## config.mk

```make
export PLATFORM = ihp-sg13g2
export DESIGN_NAME = nibble_serial_adder
export DESIGN_NICKNAME = d
export VERILOG_FILES = /design/src/rtl/nibble_adder_pkg.sv /design/src/rtl/nibble_adder.sv /design/src/rtl/nibble_serial_adder.sv
export SDC_FILE = /design/constraint.sdc
export NUM_CORES = 1
export LEC_CHECK = 0
export BUFFER_PORTS_ARGS = -buffer_cell sg13g2_buf_2
export CAP_MARGIN = 20
export CORE_UTILIZATION = 59
export CTS_CLUSTER_DIAMETER = 120
export CTS_CLUSTER_SIZE = 6
export DETAILED_ROUTE_END_ITERATION = 6
export GPL_TIMING_DRIVEN = 1
export PLACE_DENSITY_LB_ADDON = 0.2
export SLEW_MARGIN = 15
export SYNTH_ARGS = -nofsm -noshare
export SYNTH_HDL_FRONTEND = slang
export SYNTH_SLANG_ARGS = --single-unit
```

## constraint.sdc

```tcl
create_clock -name clk -period 3.5 [get_ports clk]
set_clock_uncertainty 0.15 [all_clocks]
set_input_delay 0.175 -clock clk [delete_from_list [all_inputs] [get_ports clk]]
set_output_delay 0.175 -clock clk [all_outputs]
set_load 0.02 [all_outputs]
```

## src/rtl/nibble_adder_pkg.sv

```systemverilog
// Shared definitions for the nibble-serial adder: slice width, FSM states and
// the operand-width legality check used at elaboration.
package nibble_adder_pkg;

    localparam int NIBBLE_W = 4;

    typedef enum logic {
        IDLE = 1'b0,
        CALC = 1'b1
    } state_t;

    function automatic bit width_ok(input int w);
        return (w >= NIBBLE_W) && ((w % NIBBLE_W) == 0);
    endfunction

endpackage

```

## src/rtl/nibble_adder.sv

```systemverilog
// Combinational 4-bit ripple-carry slice; one carry-out for the whole nibble.
module nibble_adder
    import nibble_adder_pkg::*;
(
    output logic [NIBBLE_W-1:0] sum,
    output logic                c_out,
    input  logic [NIBBLE_W-1:0] a,
    input  logic [NIBBLE_W-1:0] b,
    input  logic                c_in
);

    always_comb begin
        logic c;
        sum = '0;
        c   = c_in;
        for (int i = 0; i < NIBBLE_W; i++) begin
            sum[i] = a[i] ^ b[i] ^ c;
            c      = (a[i] & b[i]) | (c & (a[i] ^ b[i]));
        end
        c_out = c;
    end

endmodule

```

## src/rtl/nibble_serial_adder.sv

```systemverilog
// WIDTH-bit adder built from one 4-bit slice, stepping LS nibble first with the
// carry held in a register between steps; result published only on completion.
module nibble_serial_adder
    import nibble_adder_pkg::*;
#(
    parameter int WIDTH = 16
) (
    input  logic             clk,
    input  logic             rst,
    input  logic             start,
    input  logic [WIDTH-1:0] a,
    input  logic [WIDTH-1:0] b,
    input  logic             c_in,
    output logic             ready,
    output logic             done,
    output logic [WIDTH-1:0] sum,
    output logic             c_out,
    output logic             overflow
);

    localparam int NIBBLES = WIDTH / NIBBLE_W;
    localparam int IDX_W   = (NIBBLES > 1) ? $clog2(NIBBLES) : 1;
    localparam logic [IDX_W-1:0] LAST_IDX = IDX_W'(NIBBLES - 1);

    if (!width_ok(WIDTH)) begin : g_bad_width
        $error("nibble_serial_adder: WIDTH must be a multiple of 4 and at least 4");
    end

    state_t                state;
    logic [IDX_W-1:0]      idx;
    logic                  carry_r;
    logic [WIDTH-1:0]      a_r;
    logic [WIDTH-1:0]      b_r;
    logic [WIDTH-1:0]      acc;
    logic [WIDTH-1:0]      acc_next;
    logic [NIBBLE_W-1:0]   a_nib;
    logic [NIBBLE_W-1:0]   b_nib;
    logic [NIBBLE_W-1:0]   s_nib;
    logic                  co_nib;

    nibble_adder u_slice (
        .sum   (s_nib),
        .c_out (co_nib),
        .a     (a_nib),
        .b     (b_nib),
        .c_in  (carry_r)
    );

    // Merge the nibble being produced this cycle so the final step can publish
    // the full result in the same edge that writes its last nibble.
    always_comb begin
        a_nib    = a_r[idx*NIBBLE_W +: NIBBLE_W];
        b_nib    = b_r[idx*NIBBLE_W +: NIBBLE_W];
        acc_next = acc;
        acc_next[idx*NIBBLE_W +: NIBBLE_W] = s_nib;
    end

    assign ready = (state == IDLE);

    always_ff @(posedge clk or posedge rst) begin
        if (rst) begin
            state    <= IDLE;
            idx      <= '0;
            carry_r  <= 1'b0;
            a_r      <= '0;
            b_r      <= '0;
            acc      <= '0;
            done     <= 1'b0;
            sum      <= '0;
            c_out    <= 1'b0;
            overflow <= 1'b0;
        end else begin
            done <= 1'b0;
            case (state)
                IDLE: begin
                    if (start) begin
                        a_r     <= a;
                        b_r     <= b;
                        carry_r <= c_in;
                        idx     <= '0;
                        state   <= CALC;
                    end
                end
                CALC: begin
                    acc     <= acc_next;
                    carry_r <= co_nib;
                    if (idx == LAST_IDX) begin
                        sum      <= acc_next;
                        c_out    <= co_nib;
                        overflow <= (a_r[WIDTH-1] == b_r[WIDTH-1]) &&
                                    (acc_next[WIDTH-1] != a_r[WIDTH-1]);
                        done     <= 1'b1;
                        idx      <= '0;
                        state    <= IDLE;
                    end else begin
                        idx <= idx + 1'b1;
                    end
                end
                default: state <= IDLE;
            endcase
        end
    end

endmodule

```

==> results of run 1 <==
## sequential cells by signal (all words and copies together), names as in the netlist
register,cells
a_r,16
acc,12
b_r,16
c_out,1
carry_r,1
done,1
idx,2
overflow,1
state,1
sum,16
## worst max-delay path, delay by kind of cell, from the launching register on
family	cells	cell delay, ns
simple gates	4	0.55
mux	1	0.34
buf+inv	1	0.27
xor+xnor	1	0.27
flops	1	0.24
compound gates	1	0.21
## worst paths after layout
check	startpoint	end	depth (start not counted)
min in group clk	acc[7]	acc[7]	2
setup / recovery	idx[1]	overflow	8
max in group asynchronous	rst	a_r[10]	5
setup reg to reg	idx[1]	overflow	8
hold / removal	rst	acc[5]	2
hold reg to reg	acc[7]	acc[7]	2
## cell usage in the layout (no fill, tap or decap)
cell	n
nand3_1	7
a21o_1	2
and3_1	2
xnor2_1	7
nor2_1	6
and2_1	6
nor3_1	5
mux4_1	8
nand2_1	5
mux2_1	60
buf_1	20
a221oi_1	3
nand4_1	1
or4_1	1
or3_2	1
buf_2	55
o21ai_1	5
xor2_1	1
inv_1	21
a21oi_1	2
dlygate4sd3_1	34
buf_8	16
or3_1	1
dfrbpq_1	67
buf_4	1
## area by class of cell
class | instances | area share (%)
flip-flops and latches | 67 | 47.2
repair buffers | 109 | 17.3
multi-input cells | 123 | 28.2
clock inverters | 13 | 1.02
clock buffers | 17 | 5.64
inverters | 8 | 0.626
## metal layers
metal   vias up  share of wire (%)  wire (um)
Metal1     1058                  -          -
Metal3       29                 40       3440
Metal5        -                  0          0
Metal2      849                 59       5110
Metal4        0                1.2        105
## metrics by stage
step | std cells | cell area [sq um]
after global placement | 273 | 5930
after CTS | 337 | 6950
after floorplan | 208 | 5440
after detailed placement | 273 | 5930
after global routing | 337 | 6950
final | 337 | 6950
## cell families after synthesis
family          share of synthesized area, %
mux                                     25.6
flops                                   60.3
simple gates                            5.90
buf+inv                                 3.57
compound gates                          2.43
xor+xnor                                2.13
==> results.py, run 1 <==
metrics = {
    "logic_synthesis": {
        "area_share_of_the_leading_cell_type_in_the_synthesized_netlist_pct": 60.3,
        "yosysSeqAreaShare_pct": 60.3,
        "ys_seq_elements": 67,
        "syn_nets": 244,
        "postSynth.topFlopCell": "dfrbpq_1",
        "ys_top_cells_by_area": "dfrbpq_1, mux2_1, mux4_1, xnor2_1, nand3_1",
        "commonest_cells_in_the_netlist": "dfrbpq_1, mux2_1, inv_1, mux4_1",
        "yosysUniqueCellTypes": 24,
        "synthCells": 208,
        "synthMostInstantiatedCell": "dfrbpq_1",
        "syn_area_per_cell_sq_um": 26.2,
        "synth_top_cell_by_area": "dfrbpq_1",
        "yosys_warnings": 1,
        "post_synth_instance_area_sq_um": 5440,
    },
    "placement": {
        "placement.setup.worst_slack_ns": 1.37,
        "portBuffers": 55,
        "dp.final_hpwl_um": 6270,
        "rd_place_congestion": 0.496,
    },
    "clock_network": {
        "postCtsHoldBufs": 34,
        "post_cts.repair.setup_buffers": 0,
        "numCtsBuffers": 17,
        "cts_num_sinks": 67,
        "ctsLongestPathBuffers": 2,
        "cts-resized-gates": 0,
        "tritoncts": "built",
        "worst_setup_hold_path_clk_slew_ns": 0.03,
        "cts.htree.levels": 4,
        "worstSkewPairLatency_ns": 0.33,
        "ctsRootBufferMaster": "buf_4",
    },
    "sta": {
        "finalMaxSlewViolations": 0,
        "drv_fanout": 1,
        "hold_violations": 0,
        "post-route-period-util_pct": 61.3,
        "tmin_final_ns": 2.15,
        "worstMarginPinSlew_ns": 0.347,
        "grt_setup_unrepaired": "false",
        "postLayoutSetupSlackWorst_ns": 1.35,
        "fmax_mhz": 466,
        "max-slew-margin-rel_pct": 86.2,
        "setup_viol_count_final": 0,
        "final.setup.tns_ns": 0,
        "holdWs_ns": 0.0454,
    },
    "critical_path": {
        "crit_path_kind": "reg2reg",
        "arr_time_crit_path_ns": 2.21,
        "timing.reg2reg.setup_slack_ns": 1.35,
        "longest_individual_stage_delay_on_the_worst_path_ns": 0.34,
        "crit_path_cell_trace": "buf_1 -> mux4_1 -> xor2_1 -> nor3_1 -> a221oi_1 -> nand3_1 -> or4_1 -> nand3_1",
        "critical_path_peak_fanout": 8,
        "endpoint_kind": "flop",
        "timing.critical_path.required_ns": 3.57,
        "critPathLaunchType": "flop",
        "worst_path_most_repeated_cell": "nand3_1",
        "timing.critical_path.slowest_stage_cell": "mux4_1",
    },
    "global_route": {
        "grt_util_metal4_pct": 0,
        "grt_remaining_overflow": 0,
        "grt_use_metal3_pct": 10.3,
        "grt_pass1_vias": 2134,
        "grt_start_max_net_pins": 17,
        "grt_antenna_before_repair": 0,
        "grt_first_pass_wirelength_um": 14000,
        "metal2_usage_pct": 21.1,
        "grt_most_used_layer": "Metal2",
        "globalRouteTotalUtil_pct": 7.49,
    },
    "status": {
        "outcome": "finished, violations left",
        "violated_checks": "fanout limit",
    },
    "floorplanning": {
        "top_level_ports": 56,
        "core_sq_um": 9030,
        "well_tap_count": 0,
        "die_width_um": 131,
        "effective_utilization_at_floorplan_pct": 60.3,
        "placementRows": 25,
        "dieArea_sq_um": 17200,
        "die_h_um": 131,
    },
    "detailed_routing": {
        "detail_route.wl_per_cell_um": 25.7,
        "post-route-drc-count": 0,
        "detailedRoute.firstPassIterationCount": 4,
        "via_count": 1936,
        "routed_wirelength_um": 8650,
        "vias_per_cell": 5.74,
        "route.antenna.remaining_nets": 0,
        "detail_route.iter0.violations": 117,
    },
    "layout": {
        "register_area_sq_um": 3280,
        "final_net_count": 362,
        "multi_input_comb_area_sq_um": 1960,
        "post_route_cells_drive_above_1_share_pct": 21.7,
        "fillers": 334,
        "antenna_cells_inserted": 0,
        "area_growth_syn_to_layout_pct": 27.8,
        "final_util_pct": 77.0,
    },
    "flow_run": {
        "cap_violations": 0,
    },
    "worst_hold_path": {
        "worst_hold_check_path_type": "in2async",
    },
}
Power of run 1 is not shown: default switching activity piles up to over one toggle a cycle in this logic, so the estimate is an artifact.
==> inputs of run 2 (changes only) <==
ABC_AREA = 1   (was not set)
CORE_UTILIZATION = 56   (was 59)
clock period = 2.15 ns   (was 3.5 ns; I/O delays follow)
==> run 2 against run 1 <==
The flow still finishes with violations (fanout limit); via count is 34% higher; die area is 9.0% higher; area after synthesis is 6.6% higher; critical endpoint is now carry_r; fmax is 4.1% higher; worst hold slack better by 0.090 ns; sequential share of layout area is 2.4 points lower; worst setup slack worse by 1.3 ns; cell count is 36% higher; count of clock-buffer cells in the layout stayed put; global-route usage is 0.45 points higher; largest cell class unchanged; utilization is 2.3 points lower.
==> results.py, run 2 <==
metrics = {
    "clock_network": {
        "cts.htree.levels": 4,
        "ctsRootBufferMaster": "buf_4",
        "cts_num_sinks": 68,
        "numCtsBuffers": 17,
        "worstSkewPairLatency_ns": 0.32,
        "worst_setup_hold_path_clk_slew_ns": 0.03,
        "tritoncts": "built",
        "ctsLongestPathBuffers": 2,
    },
    "detailed_routing": {
        "detail_route.wl_per_cell_um": 22.6,
        "post-route-drc-count": 0,
        "vias_per_cell": 5.62,
        "detail_route.iter0.violations": 188,
        "routed_wirelength_um": 10400,
        "via_count": 2586,
        "route.antenna.remaining_nets": 0,
        "detailedRoute.firstPassIterationCount": 4,
    },
    "critical_path": {
        "timing.critical_path.required_ns": 2.20,
        "crit_path_kind": "reg2reg",
        "arr_time_crit_path_ns": 2.11,
        "critical_path_peak_fanout": 6,
        "endpoint_kind": "flop",
        "critPathLaunchType": "flop",
    },
    "logic_synthesis": {
        "commonest_cells_in_the_netlist": "dfrbpq_1, nand2_1, mux2_1",
        "yosysUniqueCellTypes": 24,
        "postSynth.topFlopCell": "dfrbpq_1",
        "syn_area_per_cell_sq_um": 18.4,
        "post_synth_instance_area_sq_um": 5800,
        "ys_top_cells_by_area": "dfrbpq_1, mux2_1, nand2_1, a21oi_1, o21ai_1",
        "yosys_warnings": 1,
        "yosysSeqAreaShare_pct": 57.4,
        "ys_seq_elements": 68,
        "area_share_of_the_leading_cell_type_in_the_synthesized_netlist_pct": 57.4,
        "syn_nets": 351,
        "synth_top_cell_by_area": "dfrbpq_1",
        "synthMostInstantiatedCell": "dfrbpq_1",
        "synthCells": 315,
    },
    "sta": {
        "max-slew-margin-rel_pct": 90.0,
        "setup_viol_count_final": 0,
        "finalMaxSlewViolations": 0,
        "fmax_mhz": 485,
        "worstMarginPinSlew_ns": 0.251,
        "hold_violations": 0,
        "tmin_final_ns": 2.06,
        "drv_fanout": 1,
        "post-route-period-util_pct": 95.8,
        "postLayoutSetupSlackWorst_ns": 0.0897,
    },
    "floorplanning": {
        "core_sq_um": 9950,
        "well_tap_count": 0,
        "effective_utilization_at_floorplan_pct": 58.3,
        "dieArea_sq_um": 18700,
        "top_level_ports": 56,
        "die_h_um": 137,
        "placementRows": 26,
        "die_width_um": 137,
    },
    "global_route": {
        "grt_first_pass_wirelength_um": 16300,
        "grt_start_max_net_pins": 17,
        "globalRouteTotalUtil_pct": 7.94,
        "grt_pass1_vias": 2610,
        "grt_antenna_before_repair": 0,
        "grt_remaining_overflow": 0,
    },
    "worst_hold_path": {
        "worst_hold_check_path_type": "reg2reg",
    },
    "placement": {
        "placement.setup.worst_slack_ns": 0.332,
        "portBuffers": 55,
        "dp.final_hpwl_um": 7400,
        "rd_place_congestion": 0.487,
    },
    "status": {
        "outcome": "finished, violations left",
        "violated_checks": "fanout limit",
    },
    "flow_run": {
        "cap_violations": 0,
    },
    "layout": {
        "final_net_count": 486,
        "final_common_cell": "dfrbpq_1",
        "final_cell_mix": "dfrbpq_1, buf_2, nand2_1",
        "antenna_cells_inserted": 0,
        "biggestRegsByFlops": "a_r (16), b_r (16), sum (16)",
        "area_growth_syn_to_layout_pct": 28.2,
        "final_util_pct": 74.7,
        "post_route_cells_drive_above_1_share_pct": 21.3,
    },
}
## run 2: critical path, stage by stage (launching register included)
cell           delay (ns)
dfrbpq_1             0.25
buf_2                0.15
nand2_2              0.09
inv_1                0.15
a21oi_1              0.10
nand2_1              0.06
nand2_2              0.07
nand2_2              0.05
o21ai_1              0.09
nand2_2              0.05
nand2_1              0.07
nand2_2              0.05
nand2_1              0.09
nand2_1              0.05
nand3_1              0.08
dlygate4sd3_1        0.40
## run 2: what timing repair did
item,CTS,global route
hold endpoints to repair,38,0
setup buffers,0,7
gates resized for setup,0,5
hold buffers,38,0
endpoints found under the setup margin,0,1
## run 2: path summary, 6_finish.rpt
kind	slack (ns)	startpoint	cells past startpoint	endpoint
max in group asynchronous	0.94	rst	6	a_r[4]
min reg2reg	0.14	sum[11]	2	sum[11]
min in group asynchronous	0.28	rst	3	b_r[9]
max reg2reg	0.09	idx[1]	15	carry_r
max	0.09	idx[1]	15	carry_r
min	0.14	sum[11]	2	sum[11]
## run 2: area by class of cell
type | count | area, sq um
clock buffer | 17 | 392
inverter | 19 | 107
fill | 411 | 2520
multi-input combinational | 213 | 2140
clock inverter | 12 | 65.3
sequential | 68 | 3330
timing repair buffer | 131 | 1400
## run 2: kinds of logic (layout without fill, tap and decap cells)
kind of cell | Yosys count | count (layout) | share of synthesized area (%)
and+or+nand+nor | 118 | 118 | 16.5
buffers and inverters | 34 | 179 | 5.88
AOI/OAI and AO/OA | 63 | 63 | 10.5
xor gates and xnor gates | 5 | 5 | 1.25
DFF | 68 | 68 | 57.4
muxes | 27 | 27 | 8.45
## run 2: per-layer routing
layer | track usage, % | routed length, um
Metal5 | 0 | 3
Metal4 | 0.330 | 470
Metal3 | 11.7 | 4160
Metal2 | 20.8 | 5750
## run 2: stage by stage
| step | setup TNS [ns] | hold slack, ns | instances | area (sq um) |
|---|---|---|---|---|
| floorplan | 0 | 0.0569 | 315 | 5800 |
| detailed placement | 0 | 0.131 | 386 | 6290 |
| CTS | 0 | 0.140 | 453 | 7370 |
| finish | 0 | 0.135 | 460 | 7440 |
| global route | -0.0101 | 0.159 | 460 | 7440 |
| global placement | 0 | 0.126 | 386 | 6290 |
Power of run 2 is left out for the same reason.
==> inputs of run 3 (changes only) <==
CORE_ASPECT_RATIO = 0.75   (was not set)
==> run 3 against run 2 <==
The flow still finishes with violations (fanout limit); cell count fell by 0.43%; critical path depth did not move; worst hold slack barely moved; via count fell by 0.77%; critical path type unchanged; critical endpoint unchanged; highest routed layer unchanged.
==> results.py, run 3 (synthesis results as in run 2) <==
metrics = {
    "placement": {
        "postPlaceCellArea_sq_um": 6300,
        "rd_place_congestion": 0.510,
        "dp.final_hpwl_um": 7790,
        "portBuffers": 55,
        "place_inst": 387,
    },
    "power_and_ir_drop": {
        "vdd.ir_drop.worst_uv": 12700,
        "power_leakage_nw": 211,
        "cellPowerDensity_nw_per_um2": 791,
    },
    "floorplanning": {
        "dieArea_sq_um": 18800,
        "well_tap_count": 0,
        "core_sq_um": 9740,
        "die_h_um": 123,
        "top_level_ports": 56,
        "die_width_um": 153,
        "effective_utilization_at_floorplan_pct": 59.6,
        "placementRows": 22,
    },
    "layout": {
        "final_design_area_no_fill_sq_um": 7420,
        "biggestRegsByFlops": "a_r (16), b_r (16), sum (16)",
        "final_cell_count_no_fill": 458,
        "antenna_cells_inserted": 0,
        "final_common_cell": "dfrbpq_1",
        "final_cell_mix": "dfrbpq_1, buf_2, nand2_1",
        "final_util_pct": 76.1,
        "area_growth_syn_to_layout_pct": 27.8,
        "final_net_count": 484,
        "post_route_cells_drive_above_1_share_pct": 21.0,
        "fillers": 393,
    },
    "sta": {
        "finalMaxSlewViolations": 0,
        "holdWs_ns": 0.135,
        "fmax_mhz": 510,
        "worstMarginPinSlew_ns": 0.285,
        "final.setup.tns_ns": 0,
        "grt_setup_unrepaired": "false",
        "post-route-period-util_pct": 91.1,
        "hold_violations": 0,
        "setup_viol_count_final": 0,
        "max-slew-margin-rel_pct": 88.6,
        "drv_fanout": 1,
        "tmin_final_ns": 1.96,
    },
    "detailed_routing": {
        "detailedRoute.firstPassIterationCount": 4,
        "post-route-drc-count": 0,
        "routed_wirelength_um": 10600,
        "detail_route.wl_per_cell_um": 23.1,
        "detail_route.iter0.violations": 125,
        "vias_per_cell": 5.60,
        "via_count": 2566,
        "route.antenna.remaining_nets": 0,
    },
    "critical_path": {
        "crit_path_kind": "reg2reg",
        "critPathLaunchType": "flop",
        "endpoint_kind": "flop",
        "timing.critical_path.required_ns": 2.21,
        "arr_time_crit_path_ns": 2.02,
        "critical_path_peak_fanout": 6,
    },
    "clock_network": {
        "cts.htree.levels": 4,
        "worst_setup_hold_path_clk_slew_ns": 0.03,
        "cts_num_sinks": 68,
        "tritoncts": "built",
        "ctsLongestPathBuffers": 2,
        "ctsRootBufferMaster": "buf_4",
        "worstSkewPairLatency_ns": 0.33,
        "numCtsBuffers": 17,
    },
    "global_route": {
        "grt_pass1_vias": 2752,
        "grt_remaining_overflow": 0,
        "grt_first_pass_wirelength_um": 17200,
        "grt_start_max_net_pins": 17,
        "grt_antenna_before_repair": 0,
        "globalRouteTotalUtil_pct": 8.09,
    },
    "status": {
        "outcome": "finished, violations left",
        "violated_checks": "fanout limit",
    },
    "flow_run": {
        "cap_violations": 0,
    },
    "worst_hold_path": {
        "worst_hold_check_path_type": "reg2reg",
    },
}
-- run 3: metrics by stage --
| stage | total power, mW | worst slack, ns |
|---|---|---|
| floorplan | 4.35 | 0.497 |
| global placement | 4.74 | 0.437 |
| detailed placement | 4.81 | 0.344 |
| CTS | 5.81 | 0.127 |
| global route | 6.26 | 0.00232 |
| finish | 5.87 | 0.191 |
-- run 3: layer usage --
metal	global-route usage (%)	vias up	routed length, um
Metal1	-	1373	-
Metal2	20.6	1143	5550
Metal3	12.7	48	4800
Metal4	0.0242	2	220
Metal5	0	-	9
-- run 3: power by group --
group	total, mW	internal (mW)	switching, mW
clock network	0.930	0.576	0.353
logic	2.11	0.900	1.21
registers	2.83	2.60	0.229
-- run 3: what timing repair did --
action,CTS,global route
setup buffers,0,6
endpoints found under the setup margin,0,1
hold buffers,36,0
endpoints found under the hold margin,38,0
gates resized for setup,0,6
-- run 3: critical path, cell delays in order, from the launching register on --
cell and delay [ns]:
dfrbpq_2 0.21, nor2_2 0.15, buf_1 0.17, nand2_2 0.07, o21ai_1 0.06, nor2_1 0.07, nand2_2 0.04, nand2_2 0.06
o21ai_1 0.14, nand2_2 0.07, nand2_1 0.05, nand2_2 0.06, nand2_1 0.07, nand2_1 0.06, nand3_1 0.04, dlygate4sd3_1 0.37
-- run 3: area by class of cell --
type	count	area [sq um]	area share, %
multi-input cells	213	2130	28.7
clock inverters	12	65.3	0.881
flip-flops and latches	68	3330	45.0
repair buffers	129	1390	18.7
inverters	19	107	1.44
clock buffers	17	392	5.29
-- run 3: final timing paths --
check	depth (start not counted)	end	slack, ns	from
hold reg to reg	2	sum[0]	0.14	sum[0]
setup / recovery	15	carry_r	0.19	idx[0]
min in group asynchronous	3	sum[12]	0.30	rst
hold / removal	2	sum[0]	0.14	sum[0]
setup reg to reg	15	carry_r	0.19	idx[0]
max in group asynchronous	5	a_r[0]	1.03	rst
No activity file was read; power rests on OpenSTA's default activity.
